`src/rtl/uart_bus_arbiter_if.sv`:
```
// rtl/uart_bus_arbiter_if.sv - requester and UART register-port bundle for uart_bus_arbiter
// req_lock exists only when UART_ARB_LOCK_EN is defined.
interface uart_bus_arbiter_if #(
    parameter int NUM_REQ = 2,
    parameter int ADDR_W  = 4,
    parameter int DATA_W  = 32
);
    logic [NUM_REQ-1:0]        req;
    logic [NUM_REQ-1:0]        req_we;
    logic [NUM_REQ*ADDR_W-1:0] req_addr;
    logic [NUM_REQ*DATA_W-1:0] req_wdata;
`ifdef UART_ARB_LOCK_EN
    logic [NUM_REQ-1:0]        req_lock;
`endif
    logic [NUM_REQ-1:0]        ack;
    logic [DATA_W-1:0]         rdata;
    logic                      busy;
    logic                      uart_sel;
    logic                      uart_wr_enable;
    logic [ADDR_W-1:0]         uart_addr;
    logic [DATA_W-1:0]         wdata_mem;
    logic [DATA_W-1:0]         uart_data;

    modport slave (
        input  req, req_we, req_addr, req_wdata, uart_data,
`ifdef UART_ARB_LOCK_EN
        input  req_lock,
`endif
        output ack, rdata, busy, uart_sel, uart_wr_enable, uart_addr, wdata_mem
    );

    modport master (
        output req, req_we, req_addr, req_wdata, uart_data,
`ifdef UART_ARB_LOCK_EN
        output req_lock,
`endif
        input  ack, rdata, busy, uart_sel, uart_wr_enable, uart_addr, wdata_mem
    );
endinterface

```
`src/rtl/uart_bus_arbiter.sv`:
```
// rtl/uart_bus_arbiter.sv - round-robin arbiter sharing the UART register port between requesters
// Optional requester lock for atomic sequences is enabled by defining UART_ARB_LOCK_EN.
module uart_bus_arbiter #(
    parameter int NUM_REQ = 2,
    parameter int ADDR_W  = 4,
    parameter int DATA_W  = 32
) (
    input logic              clock,
    input logic              reset,
    uart_bus_arbiter_if.slave bus
);
    localparam int IDX_W = $clog2(NUM_REQ);

    typedef enum logic [1:0] {
        IDLE   = 2'd0,
        ACCESS = 2'd1,
        RESP   = 2'd2
    } state_e;

    state_e              state_q, state_d;
    logic [IDX_W-1:0]    last_grant_q, last_grant_d;
    logic [IDX_W-1:0]    cmd_idx_q, cmd_idx_d;
    logic                cmd_we_q, cmd_we_d;
    logic [ADDR_W-1:0]   cmd_addr_q, cmd_addr_d;
    logic [DATA_W-1:0]   cmd_wdata_q, cmd_wdata_d;
    logic [DATA_W-1:0]   rdata_q, rdata_d;
    logic [NUM_REQ-1:0]  ack_q, ack_d;
    logic                sel_q, sel_d;
    logic                wr_q, wr_d;
    logic [NUM_REQ-1:0]  eligible;
    logic                found;
    logic [IDX_W-1:0]    winner;

`ifdef UART_ARB_LOCK_EN
    logic locked_q, locked_d;
    logic lock_hold;

    // While locked, only the requester that took the lock may win.
    assign lock_hold = locked_q && bus.req_lock[cmd_idx_q];
    always_comb begin
        eligible = bus.req;
        if (lock_hold) begin
            eligible = bus.req & (NUM_REQ'(1) << cmd_idx_q);
        end
    end
`else
    assign eligible = bus.req;
`endif

    // Highest priority goes to the requester just after the last grant.
    always_comb begin
        logic [IDX_W-1:0] ci;
        found  = 1'b0;
        winner = '0;
        ci     = '0;
        for (int k = NUM_REQ - 1; k >= 0; k--) begin
            ci = IDX_W'((int'(last_grant_q) + 1 + k) % NUM_REQ);
            if (eligible[ci]) begin
                found  = 1'b1;
                winner = ci;
            end
        end
    end

    always_comb begin
        state_d      = state_q;
        last_grant_d = last_grant_q;
        cmd_idx_d    = cmd_idx_q;
        cmd_we_d     = cmd_we_q;
        cmd_addr_d   = cmd_addr_q;
        cmd_wdata_d  = cmd_wdata_q;
        rdata_d      = rdata_q;
        ack_d        = '0;
        sel_d        = 1'b0;
        wr_d         = 1'b0;
`ifdef UART_ARB_LOCK_EN
        locked_d     = locked_q;
`endif
        case (state_q)
            IDLE: begin
`ifdef UART_ARB_LOCK_EN
                if (locked_q && !bus.req_lock[cmd_idx_q]) begin
                    locked_d = 1'b0;
                end
`endif
                if (found) begin
                    state_d      = ACCESS;
                    last_grant_d = winner;
                    cmd_idx_d    = winner;
                    cmd_we_d     = bus.req_we[winner];
                    cmd_addr_d   = bus.req_addr[int'(winner)*ADDR_W +: ADDR_W];
                    cmd_wdata_d  = bus.req_wdata[int'(winner)*DATA_W +: DATA_W];
                    sel_d        = 1'b1;
                    wr_d         = bus.req_we[winner];
                end
            end
            ACCESS: begin
                state_d = RESP;
                rdata_d = cmd_we_q ? '0 : bus.uart_data;
                ack_d   = NUM_REQ'(1) << cmd_idx_q;
            end
            RESP: begin
                state_d = IDLE;
`ifdef UART_ARB_LOCK_EN
                locked_d = bus.req_lock[cmd_idx_q];
`endif
            end
            default: state_d = IDLE;
        endcase
    end

    always_ff @(posedge clock) begin
        if (!reset) begin
            state_q      <= IDLE;
            last_grant_q <= IDX_W'(NUM_REQ - 1);
            cmd_idx_q    <= '0;
            cmd_we_q     <= 1'b0;
            cmd_addr_q   <= '0;
            cmd_wdata_q  <= '0;
            rdata_q      <= '0;
            ack_q        <= '0;
            sel_q        <= 1'b0;
            wr_q         <= 1'b0;
`ifdef UART_ARB_LOCK_EN
            locked_q     <= 1'b0;
`endif
        end else begin
            state_q      <= state_d;
            last_grant_q <= last_grant_d;
            cmd_idx_q    <= cmd_idx_d;
            cmd_we_q     <= cmd_we_d;
            cmd_addr_q   <= cmd_addr_d;
            cmd_wdata_q  <= cmd_wdata_d;
            rdata_q      <= rdata_d;
            ack_q        <= ack_d;
            sel_q        <= sel_d;
            wr_q         <= wr_d;
`ifdef UART_ARB_LOCK_EN
            locked_q     <= locked_d;
`endif
        end
    end

    assign bus.ack            = ack_q;
    assign bus.rdata          = rdata_q;
    assign bus.busy           = (state_q != IDLE);
    assign bus.uart_sel       = sel_q;
    assign bus.uart_wr_enable = wr_q;
    assign bus.uart_addr      = cmd_addr_q;
    assign bus.wdata_mem      = cmd_wdata_q;
endmodule

```
`src/flat_wrapper.sv`:
```
// flat-port wrapper written by rule: the top's interface ports become plain ports
module uart_bus_arbiter_flat 
#(
    parameter int NUM_REQ = 2,
    parameter int ADDR_W  = 4,
    parameter int DATA_W  = 32
)
  (clock, reset, bus_req, bus_req_we, bus_req_addr, bus_req_wdata, bus_uart_data, bus_ack, bus_rdata, bus_busy, bus_uart_sel, bus_uart_wr_enable, bus_uart_addr, bus_wdata_mem);
  uart_bus_arbiter_if #(.NUM_REQ(NUM_REQ), .ADDR_W(ADDR_W), .DATA_W(DATA_W)) bus_i ();
  input logic clock;
  input logic reset;
  input wire logic [$bits(bus_i.req)-1:0] bus_req;
  input wire logic [$bits(bus_i.req_we)-1:0] bus_req_we;
  input wire logic [$bits(bus_i.req_addr)-1:0] bus_req_addr;
  input wire logic [$bits(bus_i.req_wdata)-1:0] bus_req_wdata;
  input wire logic [$bits(bus_i.uart_data)-1:0] bus_uart_data;
  output wire logic [$bits(bus_i.ack)-1:0] bus_ack;
  output wire logic [$bits(bus_i.rdata)-1:0] bus_rdata;
  output wire logic [$bits(bus_i.busy)-1:0] bus_busy;
  output wire logic [$bits(bus_i.uart_sel)-1:0] bus_uart_sel;
  output wire logic [$bits(bus_i.uart_wr_enable)-1:0] bus_uart_wr_enable;
  output wire logic [$bits(bus_i.uart_addr)-1:0] bus_uart_addr;
  output wire logic [$bits(bus_i.wdata_mem)-1:0] bus_wdata_mem;
  assign bus_i.req = bus_req;
  assign bus_i.req_we = bus_req_we;
  assign bus_i.req_addr = bus_req_addr;
  assign bus_i.req_wdata = bus_req_wdata;
  assign bus_i.uart_data = bus_uart_data;
  assign bus_ack = bus_i.ack;
  assign bus_rdata = bus_i.rdata;
  assign bus_busy = bus_i.busy;
  assign bus_uart_sel = bus_i.uart_sel;
  assign bus_uart_wr_enable = bus_i.uart_wr_enable;
  assign bus_uart_addr = bus_i.uart_addr;
  assign bus_wdata_mem = bus_i.wdata_mem;
  uart_bus_arbiter #(.NUM_REQ(NUM_REQ), .ADDR_W(ADDR_W), .DATA_W(DATA_W)) u_core (.clock(clock), .reset(reset), .bus(bus_i));
endmodule
```
`config.mk`:
```
export PLATFORM = ihp-sg13g2
export DESIGN_NAME = uart_bus_arbiter_flat
export DESIGN_NICKNAME = d
export VERILOG_FILES = /design/src/rtl/uart_bus_arbiter_if.sv /design/src/rtl/uart_bus_arbiter.sv /design/src/flat_wrapper.sv
export SDC_FILE = /design/constraint.sdc
export NUM_CORES = 1
export LEC_CHECK = 0
export ABC_AREA = 1
export BUFFER_PORTS_ARGS = -buffer_cell sg13g2_buf_2
export CORE_ASPECT_RATIO = 1.4
export CORE_MARGIN = 24
export CORE_UTILIZATION = 45
export CTS_CLUSTER_SIZE = 6
export DETAILED_ROUTE_END_ITERATION = 8
export PLACE_DENSITY = 0.75
export SETUP_SLACK_MARGIN = 0.4
export SLEW_MARGIN = 5
export SYNTH_ARGS = -nofsm -noshare
export SYNTH_HDL_FRONTEND = slang
export SYNTH_SLANG_ARGS = --single-unit
```
`constraint.sdc`:
```
create_clock -name clock -period 0.82 [get_ports clock]
set_input_delay 0.082 -clock clock [delete_from_list [all_inputs] [get_ports clock]]
set_output_delay 0.082 -clock clock [all_outputs]
set_load 0.005 [all_outputs]
```
`ihp-sg13g2_excerpts/config.mk`:
```
# Excerpt of ihp-sg13g2/config.mk
# The design's config.mk overrides what is set with ?=.
export DONT_USE_CELLS += \
sg13g2_lgcp_1 \
sg13g2_sighold \
sg13g2_slgcp_1 \
sg13g2_dfrbp_2
export IO_PLACER_V ?= Metal2
export IO_PLACER_H ?= Metal3
export CORE_MARGIN ?= 17.5
export PLACE_DENSITY ?= 0.65
export MIN_ROUTING_LAYER    ?= Metal2
export MAX_ROUTING_LAYER    ?= Metal5
```
`ihp-sg13g2_excerpts/tech.lef`:
```
# Excerpt of ihp-sg13g2/lef/sg13g2_tech.lef
LAYER Metal1
  TYPE ROUTING ;
  DIRECTION HORIZONTAL ;
  PITCH 0.42 ;
  WIDTH 0.16 ;
END Metal1
LAYER Metal2
  TYPE ROUTING ;
  DIRECTION VERTICAL ;
  PITCH 0.48 ;
  WIDTH 0.20 ;
END Metal2
LAYER Metal3
  TYPE ROUTING ;
  DIRECTION HORIZONTAL ;
  PITCH 0.42 ;
  WIDTH 0.20 ;
END Metal3
LAYER Metal4
  TYPE ROUTING ;
  DIRECTION VERTICAL ;
  PITCH 0.48 ;
  WIDTH 0.20 ;
END Metal4
LAYER Metal5
  TYPE ROUTING ;
  DIRECTION HORIZONTAL ;
  PITCH 0.42 ;
  WIDTH 0.20 ;
END Metal5
# Excerpt of ihp-sg13g2/lef/sg13g2_stdcell.lef
SITE CoreSite
  CLASS CORE ;
  SIZE 0.48 BY 3.78 ;
END CoreSite
```
`ihp-sg13g2_excerpts/setRC.tcl`:
```
# Excerpt of ihp-sg13g2/setRC.tcl
# kohm/um and pF/um, for estimates until the routed wires are extracted.
set_layer_rc -layer Metal2 -resistance 2.53519E-03 -capacitance 1.69121E-04
set_layer_rc -layer Metal3 -resistance 1.54329E-03 -capacitance 1.82832E-04
set_layer_rc -layer Metal4 -resistance 6.31424E-04 -capacitance 1.66454E-04
set_layer_rc -layer Metal5 -resistance 6.84051E-04 -capacitance 8.57431E-05
set_wire_rc -signal -resistance 2.07259E-03 -capacitance 1.73072E-04
set_wire_rc -clock -resistance 2.48603E-03 -capacitance 1.44812E-04
```
`ihp-sg13g2_excerpts/cells.lib`:
```
/* Parts of the Liberty data used for synthesis and timing (excerpt, values as in the source). It
   holds, for a selection of cell families, the type with the most total area after synthesis of run
   1. Some cells of the worst setup path after layout of run 1 are included. Delay tables are given
   for some arcs of that path, cut to the rows and columns near its slews and loads. Further tables
   are examples, with their first few index points only. Other cells, attributes and tables are
   omitted. */
/* ihp-sg13g2/lib/sg13g2_stdcell_typ_1p20V_25C.lib */
library (sg13g2_stdcell_typ_1p20V_25C) {
  delay_model : table_lookup;
  capacitive_load_unit (1,pf);
  leakage_power_unit : "1pW";
  time_unit : "1ns";
  voltage_unit : "1V";
  input_threshold_pct_fall : 50;
  input_threshold_pct_rise : 50;
  nom_temperature : 25;
  nom_voltage : 1.2;
  output_threshold_pct_fall : 50;
  output_threshold_pct_rise : 50;
  slew_lower_threshold_pct_fall : 20;
  slew_lower_threshold_pct_rise : 20;
  slew_upper_threshold_pct_fall : 80;
  slew_upper_threshold_pct_rise : 80;
  operating_conditions (sg13g2_stdcell_typ_1p20V_25C) {
    process : 1;
    temperature : 25;
    voltage : 1.2;
  }
  lu_table_template (TIMING_DELAY_7x7ds1) {
    variable_1 : input_net_transition;
    variable_2 : total_output_net_capacitance;
  }
  power_lut_template (passive_POWER_7x1ds1) {
    variable_1 : input_transition_time;
  }
  cell (sg13g2_buf_2) {
    area : 9.072;
    pin (X) {
      direction : "output";
      function : "A";
      max_capacitance : 0.6;
      timing () {
        related_pin : "A";
        timing_sense : positive_unate;
        timing_type : combinational;
        cell_rise (TIMING_DELAY_7x7ds1) {
          index_1 ("0.0966, 0.174, 0.3294");
          index_2 ("0.001, 0.0468, 0.078");
          values ( \
            "0.0935084, 0.164723, 0.20844", \
            "0.117733, 0.190429, 0.234213", \
            "0.152792, 0.229717, 0.272788" \
          );
        }
      }
    }
    pin (A) {
      direction : "input";
      capacitance : 0.00261926;
      rise_capacitance : 0.002663;
      fall_capacitance : 0.00257552;
    }
  }
  cell (sg13g2_buf_8) {
    area : 23.5872;
    cell_leakage_power : 692.69;
    pin (X) {
      direction : "output";
      function : "A";
      max_capacitance : 2.4;
      timing () {
        related_pin : "A";
        timing_sense : positive_unate;
        timing_type : combinational;
        cell_rise (TIMING_DELAY_7x7ds1) {
          index_1 ("0.0186, 0.0966");
          index_2 ("0.001, 0.1872");
          values ( \
            "0.0558704, 0.128711", \
            "0.0936785, 0.167695" \
          );
        }
      }
    }
    pin (A) {
      direction : "input";
      capacitance : 0.00856578;
      rise_capacitance : 0.00870885;
      fall_capacitance : 0.00842272;
    }
  }
  cell (sg13g2_dfrbpq_1) {
    area : 48.9888;
    cell_leakage_power : 510.516;
    pin (Q) {
      direction : "output";
      function : "IQ";
      max_capacitance : 0.3;
    }
    pin (CLK) {
      direction : "input";
      capacitance : 0.00276968;
      rise_capacitance : 0.00296935;
      fall_capacitance : 0.00253673;
      internal_power () {
        rise_power (passive_POWER_7x1ds1) {
          index_1 ("0.0186, 0.0966");
          values ( \
            "0.0110468, 0.0106605" \
          );
        }
      }
    }
    pin (D) {
      direction : "input";
      capacitance : 0.00141962;
      rise_capacitance : 0.00140953;
      fall_capacitance : 0.00142972;
    }
    pin (RESET_B) {
      direction : "input";
      capacitance : 0.00508666;
      rise_capacitance : 0.00509659;
      fall_capacitance : 0.00507838;
    }
    ff (IQ,IQN) {
      clear : "RESET_B'";
      clocked_on : "CLK";
      next_state : "D";
    }
  }
  cell (sg13g2_dfrbpq_2) {
    area : 50.8032;
    pin (Q) {
      direction : "output";
      function : "IQ";
      max_capacitance : 0.6;
      timing () {
        related_pin : "CLK";
        timing_sense : non_unate;
        timing_type : rising_edge;
        cell_fall (TIMING_DELAY_7x7ds1) {
          index_1 ("0.0186, 0.0966");
          index_2 ("0.001, 0.0468, 0.078");
          values ( \
            "0.166796, 0.229169, 0.264228", \
            "0.204373, 0.266674, 0.301771" \
          );
        }
      }
    }
    pin (CLK) {
      direction : "input";
      capacitance : 0.00277906;
      rise_capacitance : 0.00297907;
      fall_capacitance : 0.00254571;
    }
    pin (D) {
      direction : "input";
      capacitance : 0.00142328;
      rise_capacitance : 0.00141333;
      fall_capacitance : 0.00143324;
    }
    pin (RESET_B) {
      direction : "input";
      capacitance : 0.00513072;
      rise_capacitance : 0.00514108;
      fall_capacitance : 0.00512209;
    }
    ff (IQ,IQN) {
      clear : "RESET_B'";
      clocked_on : "CLK";
      next_state : "D";
    }
  }
  cell (sg13g2_inv_2) {
    area : 7.2576;
    pin (Y) {
      direction : "output";
      function : "!(A)";
      max_capacitance : 0.6;
      timing () {
        related_pin : "A";
        timing_sense : negative_unate;
        timing_type : combinational;
        cell_fall (TIMING_DELAY_7x7ds1) {
          index_1 ("0.0186, 0.0966, 0.174");
          index_2 ("0.001, 0.0468");
          values ( \
            "0.0173028, 0.0716669", \
            "0.0342181, 0.117249", \
            "0.0429622, 0.15119" \
          );
        }
      }
    }
    pin (A) {
      direction : "input";
      capacitance : 0.00567488;
      rise_capacitance : 0.0057764;
      fall_capacitance : 0.00557335;
    }
  }
  cell (sg13g2_nand2_1) {
    area : 7.2576;
    cell_leakage_power : 81.2456;
    pin (Y) {
      direction : "output";
      function : "!(A*B)";
      max_capacitance : 0.3;
    }
    pin (A) {
      direction : "input";
      capacitance : 0.00288593;
      rise_capacitance : 0.00292764;
      fall_capacitance : 0.00284422;
    }
    pin (B) {
      direction : "input";
      capacitance : 0.00297812;
      rise_capacitance : 0.00309603;
      fall_capacitance : 0.0028602;
    }
  }
  cell (sg13g2_nand2_2) {
    area : 10.8864;
    pin (Y) {
      direction : "output";
      function : "!(A*B)";
      max_capacitance : 0.6;
      timing () {
        related_pin : "B";
        timing_sense : negative_unate;
        timing_type : combinational;
        cell_fall (TIMING_DELAY_7x7ds1) {
          index_1 ("0.0186, 0.0966");
          index_2 ("0.001, 0.0468");
          values ( \
            "0.0335398, 0.133185", \
            "0.0573555, 0.170153" \
          );
        }
      }
    }
    pin (A) {
      direction : "input";
      capacitance : 0.00559162;
      rise_capacitance : 0.00568422;
      fall_capacitance : 0.00549903;
    }
    pin (B) {
      direction : "input";
      capacitance : 0.00571313;
      rise_capacitance : 0.00595231;
      fall_capacitance : 0.00547395;
    }
  }
  cell (sg13g2_nor2_1) {
    area : 7.2576;
    cell_leakage_power : 82.9235;
    pin (Y) {
      direction : "output";
      function : "!(A+B)";
      max_capacitance : 0.3;
      timing () {
        related_pin : "B";
        timing_sense : negative_unate;
        timing_type : combinational;
        cell_fall (TIMING_DELAY_7x7ds1) {
          index_1 ("0.0186, 0.0966, 0.174");
          index_2 ("0.001, 0.0234, 0.039");
          values ( \
            "0.0219387, 0.0737406, 0.108211", \
            "0.0431965, 0.119781, 0.157191", \
            "0.0545436, 0.154157, 0.198188" \
          );
        }
      }
    }
    pin (A) {
      direction : "input";
      capacitance : 0.00304068;
      rise_capacitance : 0.00301218;
      fall_capacitance : 0.00306918;
    }
    pin (B) {
      direction : "input";
      capacitance : 0.00291906;
      rise_capacitance : 0.00299277;
      fall_capacitance : 0.00284534;
    }
  }
  cell (sg13g2_nor2_2) {
    area : 10.8864;
    pin (Y) {
      direction : "output";
      function : "!(A+B)";
      max_capacitance : 0.3;
      timing () {
        related_pin : "B";
        timing_sense : negative_unate;
        timing_type : combinational;
        cell_rise (TIMING_DELAY_7x7ds1) {
          index_1 ("0.0186, 0.0966");
          index_2 ("0.001, 0.0234, 0.039");
          values ( \
            "0.0310609, 0.0993172, 0.144975", \
            "0.0515849, 0.133242, 0.179925" \
          );
        }
      }
    }
    pin (A) {
      direction : "input";
      capacitance : 0.00580332;
      rise_capacitance : 0.0057576;
      fall_capacitance : 0.00584904;
    }
    pin (B) {
      direction : "input";
      capacitance : 0.00560432;
      rise_capacitance : 0.00575112;
      fall_capacitance : 0.00545751;
    }
  }
  cell (sg13g2_o21ai_1) {
    area : 9.072;
    cell_leakage_power : 126.64;
    pin (Y) {
      direction : "output";
      function : "!((A1+A2)*B1)";
      max_capacitance : 0.3;
    }
    pin (A1) {
      direction : "input";
      capacitance : 0.00337155;
      rise_capacitance : 0.00346418;
      fall_capacitance : 0.00327892;
    }
    pin (A2) {
      direction : "input";
      capacitance : 0.0033406;
      rise_capacitance : 0.00352754;
      fall_capacitance : 0.00315366;
    }
    pin (B1) {
      direction : "input";
      capacitance : 0.00320963;
      rise_capacitance : 0.00329962;
      fall_capacitance : 0.00311964;
    }
  }
}
```
# Use of the excerpt's cells after synthesis of run 1
# synth_cells_by_type
lib_cell	n	total_area_um2
dfrbpq_1	77	3772.1
nand2_1	183	1328.1
buf_8	16	377.4
o21ai_1	33	299.4
nor2_1	40	290.3
buf_2	4	36.3
nor2_2	3	32.7
inv_2	2	14.5
nand2_2	1	10.9
other types (11)	171	1549.5
total	530	7711.2

# Cell delays on the worst setup path of the routed design of run 1
# With extracted wires. A load is pins plus wire; the timer also models wire resistance, so a delay can differ from the table's value at that load.
# layout_launch
path_type	flip-flop to flip-flop
launch_clock_arrival_ns	0.2871
# layout_arcs
lib_cell	arc	edges	wire_delay_in_ns	input_transition_ns	fanout	load_pF	cell_delay_ns	out_arrival_ns
dfrbpq_2	CLK -> Q	rise -> fall	0.0000	0.0274	2	0.0121	0.1861	0.4732
nor2_2	A -> Y	fall -> rise	0.0001	0.0319	3	0.0166	0.0907	0.5641
inv_2	A -> Y	rise -> fall	0.0002	0.0850	2	0.0096	0.0465	0.6108
nor2_2	B -> Y	fall -> rise	0.0000	0.0310	3	0.0233	0.1042	0.7151
buf_2	A -> X	rise -> rise	0.0002	0.1108	1	0.0093	0.1109	0.8262
buf_8	A -> X	rise -> rise	0.0000	0.0339	8	0.0605	0.0859	0.9122
nand2_2	B -> Y	rise -> fall	0.0018	0.0425	1	0.0068	0.0540	0.9680
nor2b_1	A -> Y	fall -> rise	0.0001	0.0374	1	0.0084	0.0855	1.0536
nor2_1	B -> Y	rise -> fall	0.0001	0.0870	1	0.0026	0.0460	1.0997
# layout_path_end
arrival_time_ns	1.0997
t_required_ns	0.9953
slack_ns	-0.1044

==> flow_metrics.env, run 1 <==
export IMPL_outcome="finished, violations left"
export IMPL_violations="hold timing, fanout limit, setup timing"
export IMPL_tightest_slew_ns=0.172
export IMPL_initial_core_util=0.462
export IMPL_slew_limit_headroom=0.931
export IMPL_die_y_um=203
export IMPL_hold_violations=24
export IMPL_dp_hpwl_um=16300
export IMPL_critPathMaxFanout=8
export IMPL_worstPathArrival_ns=1.10
export IMPL_die_area_mm2=0.0322
export IMPL_rsz0062_at_grt="yes"
export IMPL_synthTopCellsByCount="183 x nand2_1, 77 x dfrbpq_1, 72 x nand3_1"
export IMPL_cts_tree="built"
export IMPL_synth_area_leaders="dfrbpq_1 49%, nand2_1 17%, nand3_1 8.5%"
export IMPL_drt_pass1_iterations=4
export IMPL_core_mm2=0.0167
export IMPL_finalCritPeriodShare=1.13
export IMPL_synthesis_area_mm2=0.00771
export IMPL_n_antenna_cell=0
export IMPL_n_tap_cell=0
export IMPL_final_cells=932
export IMPL_hold_path_startpoint="bus_uart_data[25]"
export IMPL_netlist_instances=530
export IMPL_drt_iter0_drc=251
export IMPL_clockBufferDepth=2
export IMPL_fin_nets=1041
export IMPL_crit_start="u_core.state_q[0]"
export IMPL_reg2reg_setup_slack_ns=-0.10
export IMPL_post_place_ws_ns=-0.136
export IMPL_syn_to_final_growth_pct=64.2
export IMPL_timing_fmax_mhz=1080
export IMPL_highest_layer="Metal4"
export IMPL_drt_metal2_wl_um=12700
export IMPL_routed_wl_metal3_um=8870
export IMPL_drv_cap=0
export IMPL_hold_slack_ns=-0.0323
export IMPL_vias=4582
export IMPL_hp_class="in2reg"
export IMPL_endpoint="u_core.bus.wdata_mem[27]"
export IMPL_rr_worst_depth=8
export IMPL_ys_types=20
export IMPL_dr_wl_metal4_um=721
export IMPL_drt_total_wl_um=22200
export IMPL_grt_pass1_vias=4685
export IMPL_drive_gt1_frac=0.450
export IMPL_reg2reg_from="u_core.state_q[0]"
export IMPL_io_pins=183
export IMPL_crit_path_start_kind="flop"
export IMPL_rows=40
export IMPL_groute_usage_overall=0.0889
export IMPL_fin_crit_ns=0.924
export IMPL_htreeDepth=4
export IMPL_ys_seq_area_frac=0.489
export IMPL_fin_util=0.759
export IMPL_clk_pin_slew_ns=0.03
export IMPL_layout_setup_ws_ns=-0.104
export IMPL_drv_fanout=1
export IMPL_fp_dieW_um=159
export IMPL_setup_tns_ns=-4.25
export IMPL_grt_overflow_total=0
export IMPL_dp_cells=824
export IMPL_synth_area_per_cell_um2=14.5
export IMPL_finClkSkew_ns=0.00644
export IMPL_yosys_most_used_dff="dfrbpq_1"
export IMPL_required_ns=1.00
export IMPL_crit_path_end_kind="flop"
export IMPL_ant_nets=0
export IMPL_gp_congestion=0.581
export IMPL_synth_warnings=1
export IMPL_root_buffer="buf_8"
export IMPL_drv_slew=0
export IMPL_antenna_found_initial=0
export IMPL_post_route_drc_count=0
export IMPL_grt_start_max_net_pins=17
export IMPL_r2r_end="u_core.bus.wdata_mem[27]"
export IMPL_grt_first_pass_wirelength_um=32200
export IMPL_yosys_register_bits=77
export IMPL_cts_inserted_buffers=17
export IMPL_ir_drop_uv=36700
export IMPL_port_buffers=182
export IMPL_setup_violations=76
export IMPL_critPathKind="reg2reg"
export IMPL_clk_insertion_delay_late_ns=0.29
export IMPL_cts_sink_count=77
export IMPL_p_leak_nw=380
export IMPL_yosysTopAreaCell="dfrbpq_1"
export IMPL_wire_per_inst_um=23.9
export IMPL_synth_top_area_frac=0.489
export IMPL_yosysMostFrequentCell="nand2_1"
export IMPL_powerDensity_mw_per_mm2=954
export IMPL_vias_per_cell=4.92
[per-stage QoR]
stage                     power (mW)  area, um^2  hold slack (ns)
final                           12.1       12700          -0.0323
after floorplan                 6.58        8320            0.198
after global routing            12.5       12700          -0.0441
after global placement          7.12        9980            0.265
after detailed placement        7.16        9980            0.269
after CTS                       11.8       11900          -0.0590
[where the power goes]
group          internal, mW  total [mW]  switching [mW]
Clock                  2.92        4.15            1.22
Combinational          1.28        2.31            1.03
Sequential             5.52        5.63           0.110
[cell families (layout without fill, tap and decap cells)]
family                 count (synthesis)  after routing  synth area share
flip-flops                            77             77             0.489
AO/OA/AOI/OAI                         34             34            0.0400
other                                  1             77          0.000941
AND/OR/NAND/NOR                      337            337             0.350
buffers and inverters                 81            407             0.120
[layout make-up]
cell class / instances / area [um^2]
tie: 77 / 559
clock inverter: 3 / 16.3
inverter: 41 / 234
multi-input combinational: 371 / 3410
clock buffer: 17 / 749
sequential: 77 / 3810
fill: 712 / 4030
timing repair buffer: 346 / 3880
[sequential cells by signal (all words and copies together) (netlist names)]
signal                     cells
u_core.bus.rdata              32
u_core.bus.uart_wr_enable      1
u_core.state_q                 2
u_core.bus.uart_sel            1
u_core.cmd_we_q                1
u_core.bus.wdata_mem          32
u_core.cmd_idx_q               1
u_core.bus.ack                 2
u_core.bus.uart_addr           4
u_core.last_grant_q            1
[how the worst min path moves through the flow]
stage / end / slack, ns / cells past startpoint
after global routing: u_core.bus.rdata[25] / -0.04 / 3
final: u_core.bus.rdata[25] / -0.03 / 3
after CTS: u_core.bus.rdata[25] / -0.06 / 3
after floorplan: u_core.bus.rdata[10] / 0.20 / 2
after global placement: u_core.bus.rdata[8] / 0.27 / 3
after detailed placement: u_core.bus.rdata[25] / 0.27 / 3
[cell usage in the layout (no fill, tap or decap), drive strengths merged]
cell type and instances:
buf 363, dfrbpq 77, nand3 72, inv 44, a21oi 1, nand2 184, nor2 43, nor2b 37
o21ai 33, nand2b 1, tiehi 77
[metal layers]
metal | global-route usage | vias to the layer above
Metal1 | - | 2433
Metal2 | 0.231 | 2020
Metal3 | 0.132 | 129
Metal4 | 0.00400 | 0
Metal5 | 0 | -
[critical path: stages, from the launching register on]
cell and delay (ns):
dfrbpq_2 0.19, nor2_2 0.09, inv_2 0.05, nor2_2 0.10
buf_2 0.11, buf_8 0.09, nand2_2 0.05, nor2b_1 0.09
nor2_1 0.05
[what timing repair did]
action                     in CTS  in global routing
pin swaps                      26                 33
setup buffers                  69                 19
gates cloned                    0                  0
hold endpoints to repair       32                 27
resized for setup             115                 97
setup endpoints to repair     150                150
Power figures use the tool's default switching activity.
==> run 2, diff against run 1 <==
==> constraint.sdc (replaced) <==
create_clock -name clock -period 0.82 [get_ports clock]
set_input_delay 0 -clock clock [delete_from_list [all_inputs] [get_ports clock]]
set_output_delay 0 -clock clock [all_outputs]
set_load 0.005 [all_outputs]
==> run 2 against run 1 <==
The run still ends with hold timing, fanout limit, setup timing unresolved. Largest power group unchanged. Count of clock-buffer cells in the layout unchanged. Largest cell class unchanged. Non-clock buffer count up 38. Sequential cell count unchanged.
==> flow_metrics.env, run 2 (synthesis gave the netlist of run 1 again) <==
export IMPL_vias=4881
export IMPL_initial_core_util=0.462
export IMPL_drt_pass1_iterations=4
export IMPL_crit_chain="nor2_2 > inv_2 > nor2_2 > buf_8 > buf_16 > nand2_2 > nor2b_2 > nor2_1"
export IMPL_drv_slew=0
export IMPL_outcome="finished, violations left"
export IMPL_reg2reg_from="u_core.state_q[1]"
export IMPL_tightest_slew_ns=0.214
export IMPL_clockBufferDepth=2
export IMPL_syn_to_final_growth_pct=66.6
export IMPL_die_y_um=203
export IMPL_setup_tns_ns=-3.65
export IMPL_post_route_drc_count=0
export IMPL_crit_path_end_kind="flop"
export IMPL_antenna_found_initial=0
export IMPL_critPathMaxFanout=8
export IMPL_wire_per_inst_um=23.8
export IMPL_endpoint="u_core.bus.wdata_mem[1]"
export IMPL_slowest_stage="dfrbpq_2"
export IMPL_port_buffers=182
export IMPL_gp_congestion=0.592
export IMPL_critPathKind="reg2reg"
export IMPL_power_total_mw=12.0
export IMPL_grt_first_pass_wirelength_um=34000
export IMPL_cts_inserted_buffers=17
export IMPL_post_place_ws_ns=-0.0935
export IMPL_hp_class="in2reg"
export IMPL_drt_iter0_drc=342
export IMPL_hold_violations=39
export IMPL_fin_nets=1079
export IMPL_n_tap_cell=0
export IMPL_grt_start_max_net_pins=17
export IMPL_slew_limit_headroom=0.915
export IMPL_cts_sink_count=77
export IMPL_clk_insertion_delay_late_ns=0.29
export IMPL_crit_start="u_core.state_q[1]"
export IMPL_fillers=707
export IMPL_drive_gt1_frac=0.376
export IMPL_ir_drop_uv=20400
export IMPL_htreeDepth=4
export IMPL_fin_crit_ns=0.910
export IMPL_fin_util=0.769
export IMPL_root_buffer="buf_8"
export IMPL_finClkSkew_ns=0.00417
export IMPL_drv_fanout=1
export IMPL_core_mm2=0.0167
export IMPL_cts_tree="built"
export IMPL_reg2reg_setup_slack_ns=-0.09
export IMPL_crit_path_frequent_cell="nor2_2"
export IMPL_hold_slack_ns=-0.0802
export IMPL_ant_nets=0
export IMPL_io_pins=183
export IMPL_final_cell_mix="193 x buf_2, 129 x nand2_1, 107 x buf_1"
export IMPL_cp_top_family="simple AND/OR/NAND/NOR gates"
export IMPL_rows=40
export IMPL_required_ns=1.00
export IMPL_drv_cap=0
export IMPL_grt_overflow_total=0
export IMPL_fp_dieW_um=159
export IMPL_drt_total_wl_um=23100
export IMPL_r2r_end="u_core.bus.wdata_mem[1]"
export IMPL_vias_per_cell=5.03
export IMPL_cpPeakStageDelay_ns=0.18
export IMPL_final_common_cell="buf_2"
export IMPL_grt_pass1_vias=4840
export IMPL_timing_fmax_mhz=1100
export IMPL_cts_hold_buffers=45
export IMPL_finalCritPeriodShare=1.11
export IMPL_crit_path_start_kind="flop"
export IMPL_dp_hpwl_um=16300
export IMPL_powerDensity_mw_per_mm2=936
export IMPL_crit_cells=8
export IMPL_n_antenna_cell=0
export IMPL_setup_violations=73
export IMPL_critPathBufInv=3
export IMPL_groute_usage_overall=0.0946
export IMPL_layout_setup_ws_ns=-0.0899
export IMPL_clk_pin_slew_ns=0.03
export IMPL_p_leak_nw=361
export IMPL_rsz0062_at_grt="yes"
export IMPL_die_area_mm2=0.0322
export IMPL_rr_worst_depth=8
export IMPL_violations="hold timing, fanout limit, setup timing"
export IMPL_worstPathArrival_ns=1.09
-- run 2: layout make-up --
cell class | count | area (um^2) | area share
Clock buffer | 17 | 749 | 0.0583
Tie cell | 77 | 559 | 0.0435
Sequential cell | 77 | 3810 | 0.297
Clock inverter | 3 | 16.3 | 0.00127
Multi-Input combinational cell | 371 | 3280 | 0.255
Inverter | 41 | 234 | 0.0182
Timing Repair Buffer | 384 | 4190 | 0.326
-- run 2: worst reg2reg max path, delay by kind of cell, from the launching register on --
kind	cells	stage delay [ns]
and+or+nand+nor	5	0.35
buffers and inverters	3	0.27
DFF	1	0.18
-- run 2: how the worst min path moves through the flow --
stage | startpoint | to | slack (ns) | depth (start not counted)
6_report | bus_uart_data[11] | u_core.bus.rdata[11] | -0.08 | 3
5_1_grt | bus_uart_data[11] | u_core.bus.rdata[11] | -0.1 | 3
4_1_cts | bus_uart_data[22] | u_core.bus.rdata[22] | -0.1 | 3
3_5_place_dp | bus_uart_data[19] | u_core.bus.rdata[19] | 0.19 | 3
3_3_place_gp | bus_uart_data[2] | u_core.bus.rdata[2] | 0.19 | 3
2_1_floorplan | bus_uart_data[10] | u_core.bus.rdata[10] | 0.12 | 2
-- run 2: per-stage QoR --
step | instances | instance area, um^2
after global routing | 970 | 12800
after global placement | 835 | 10200
after detailed placement | 835 | 10200
after CTS | 966 | 12400
after floorplan | 606 | 8320
final | 970 | 12800
-- run 2: metal layers --
metal / wire length [um] / global-route usage / vias up
Metal3: 9150 / 0.134 / 174
Metal1: - / - / 2507
Metal5: 14 / 0 / -
Metal2: 12900 / 0.256 / 2196
Metal4: 1070 / 0.00235 / 4
-- run 2: report_power, final --
group | switching [mW] | internal, mW
Combinational | 0.996 | 1.21
Clock | 1.26 | 2.93
Sequential | 0.111 | 5.52
-- run 2: repair_timing --
| action | CTS | global route |
|---|---|---|
| setup endpoints to repair | 150 | 150 |
| setup buffers | 66 | 4 |
| pin swaps | 12 | 17 |
| resized for setup | 48 | 83 |
| endpoints found under the hold margin | 71 | 38 |
==> run 3, diff against run 2 <==
--- a/config.mk
+++ b/config.mk
@@ -14,7 +14,6 @@
 export DETAILED_ROUTE_END_ITERATION = 8
 export PLACE_DENSITY = 0.75
 export SETUP_SLACK_MARGIN = 0.4
-export SLEW_MARGIN = 5
 export SYNTH_ARGS = -nofsm -noshare
 export SYNTH_HDL_FRONTEND = slang
 export SYNTH_SLANG_ARGS = --single-unit
==> constraint.sdc (replaced) <==
create_clock -name clock -period 1.1 [get_ports clock]
set_input_delay 0 -clock clock [delete_from_list [all_inputs] [get_ports clock]]
set_output_delay 0 -clock clock [all_outputs]
set_load 0.005 [all_outputs]
==> run 3 against run 2 <==
Total power shrank 24%. Sequential share of layout area fell by 1.7 points. Fmax decreased by 6.0%. Global-route usage grew 1.5 points. First-iteration DRC count increased by 16%. Critical path depth did not move. Critical endpoint is now u_core.bus.uart_addr[3]. Combinational power decreased by 17%. The flow finishes with violations (fanout limit). Final area is 5.2% higher. Die area stayed put. Non-clock buffer count is 9 higher.
==> flow_metrics.env, run 3 (synthesis gave the netlist of run 1 again) <==
export IMPL_outcome="finished, violations left"
export IMPL_drv_cap=0
export IMPL_setup_tns_ns=0
export IMPL_post_route_drc_count=0
export IMPL_syn_to_final_growth_pct=75.2
export IMPL_rows=40
export IMPL_n_tap_cell=0
export IMPL_slowest_stage="dfrbpq_2"
export IMPL_grt_start_max_net_pins=17
export IMPL_final_common_cell="buf_2"
export IMPL_dr_wl_metal4_um=3110
export IMPL_fin_nets=1088
export IMPL_vias=5505
export IMPL_critPathMaxFanout=8
export IMPL_final_cells=979
export IMPL_powerDensity_mw_per_mm2=675
export IMPL_dp_hpwl_um=16300
export IMPL_grt_first_pass_wirelength_um=39400
export IMPL_drv_slew=0
export IMPL_crit_path_end_kind="flop"
export IMPL_antenna_found_initial=0
export IMPL_clockBufferDepth=2
export IMPL_hold_slack_ns=0.0315
export IMPL_die_area_mm2=0.0322
export IMPL_power_total_mw=9.13
export IMPL_final_seq_area_mm2=0.00378
export IMPL_finClkSkew_ns=0.00658
export IMPL_hold_violations=0
export IMPL_drt_metal2_wl_um=14800
export IMPL_n_antenna_cell=0
export IMPL_drt_pass1_iterations=4
export IMPL_rsz0062_at_grt="yes"
export IMPL_drv_fanout=1
export IMPL_cts_inserted_buffers=17
export IMPL_cts_sink_count=77
export IMPL_vias_per_cell=5.62
export IMPL_htreeDepth=4
export IMPL_groute_usage_overall=0.110
export IMPL_required_ns=1.28
export IMPL_fp_dieW_um=159
export IMPL_multiInputGateArea_mm2=0.00324
export IMPL_tightest_slew_ns=0.210
export IMPL_crit_chain="nor2_2 > inv_2 > nor2_2 > buf_8 > buf_16 > nand2_2 > nor2b_1 > nor2_1"
export IMPL_critPathKind="reg2reg"
export IMPL_violations="fanout limit"
export IMPL_hp_class="in2reg"
export IMPL_finalCritPeriodShare=0.880
export IMPL_ir_drop_uv=10100
export IMPL_drt_total_wl_um=28700
export IMPL_critPathBufInv=3
export IMPL_crit_path_start_kind="flop"
export IMPL_drt_iter0_drc=398
export IMPL_core_mm2=0.0167
export IMPL_p_leak_nw=365
export IMPL_setup_violations=0
export IMPL_dp_cells=813
export IMPL_crit_path_frequent_cell="nor2_2"
export IMPL_fillers=546
export IMPL_clk_insertion_delay_late_ns=0.30
export IMPL_grt_pass1_vias=5278
export IMPL_fin_util=0.810
export IMPL_slew_limit_headroom=0.916
export IMPL_gp_congestion=0.584
export IMPL_initial_core_util=0.462
export IMPL_port_buffers=182
export IMPL_worstPathArrival_ns=1.15
export IMPL_ant_nets=0
export IMPL_io_pins=183
export IMPL_timing_fmax_mhz=1030
export IMPL_grt_overflow_total=0
export IMPL_die_y_um=203
export IMPL_drive_gt1_frac=0.341
export IMPL_final_cell_mix="193 x buf_2, 137 x nand2_1, 108 x dlygate4sd3_1"
export IMPL_clk_pin_slew_ns=0.03
export IMPL_cp_top_family="simple AND/OR/NAND/NOR gates"
export IMPL_root_buffer="buf_8"
export IMPL_wire_per_inst_um=29.3
export IMPL_fin_crit_ns=0.968
export IMPL_cts_tree="built"
export IMPL_routed_wl_metal3_um=10700
export IMPL_cpPeakStageDelay_ns=0.19
[run 3: cell types whose count changed in the layout (fill, tap and decap cells not counted), moves of 4 or more]
cell           previous run  this run
dfrbpq_2                 22         2
buf_8                    31        26
nor2_1                   26        30
nand2_1                 129       137
dfrbpq_1                 55        75
buf_16                   19        24
dlygate4sd3_1            45       108
nor2_2                   17        13
nand2_2                  55        47
buf_1                   107        53
[run 3: layer usage]
metal	GRT usage	share of wire	vias to the layer above
Metal4	0.0181	0.11	2
Metal3	0.147	0.37	388
Metal2	0.295	0.52	2589
Metal5	0	0.00014	-
Metal1	-	-	2526
[run 3: worst reg2reg max path: stages, from the launching register on]
cell and delay, ns:
dfrbpq_2 0.19, nor2_2 0.09, inv_2 0.06, nor2_2 0.11, buf_8 0.13, buf_16 0.09
nand2_2 0.06, nor2b_1 0.09, nor2_1 0.05
[run 3: power breakdown]
group          switching (mW)  total, mW  internal, mW
registers              0.0877       4.19          4.10
clock network           0.925       3.11          2.18
logic                   0.828       1.84          1.01
total                    1.84       9.13          7.29
[run 3: area by class of cell]
cell class              count  area share
repair buffers            393       0.365
flip-flops and latches     77       0.279
multi-input cells         371       0.240
clock buffers              17      0.0555
tie cells                  77      0.0414
inverters                  41      0.0173
clock inverters             3     0.00121
[run 3: what timing repair did]
action | CTS | global route
gates resized for setup | 77 | 71
setup endpoints to repair | 77 | 78
setup buffers | 27 | 11
hold buffers | 107 | 1
hold endpoints to repair | 72 | 1
pin swaps | 11 | 22
[run 3: path summary, 6_finish.rpt]
path | start | to | slack, ns | cells after the start
hold / removal | reset | u_core.bus.rdata[16] | 0.03 | 4
setup / recovery | u_core.state_q[0] | u_core.bus.uart_addr[3] | 0.13 | 8
hold reg to reg | u_core.cmd_idx_q | u_core.bus.ack[0] | 0.27 | 1
setup reg to reg | u_core.state_q[0] | u_core.bus.uart_addr[3] | 0.13 | 8
[run 3: through the flow]
step	cell area [um^2]	setup slack, ns
finish	13500	0.132
global route	13500	0.0616
CTS	13000	0.223
detailed placement	9810	0.123
global placement	9810	0.152
floorplan	8290	0.334
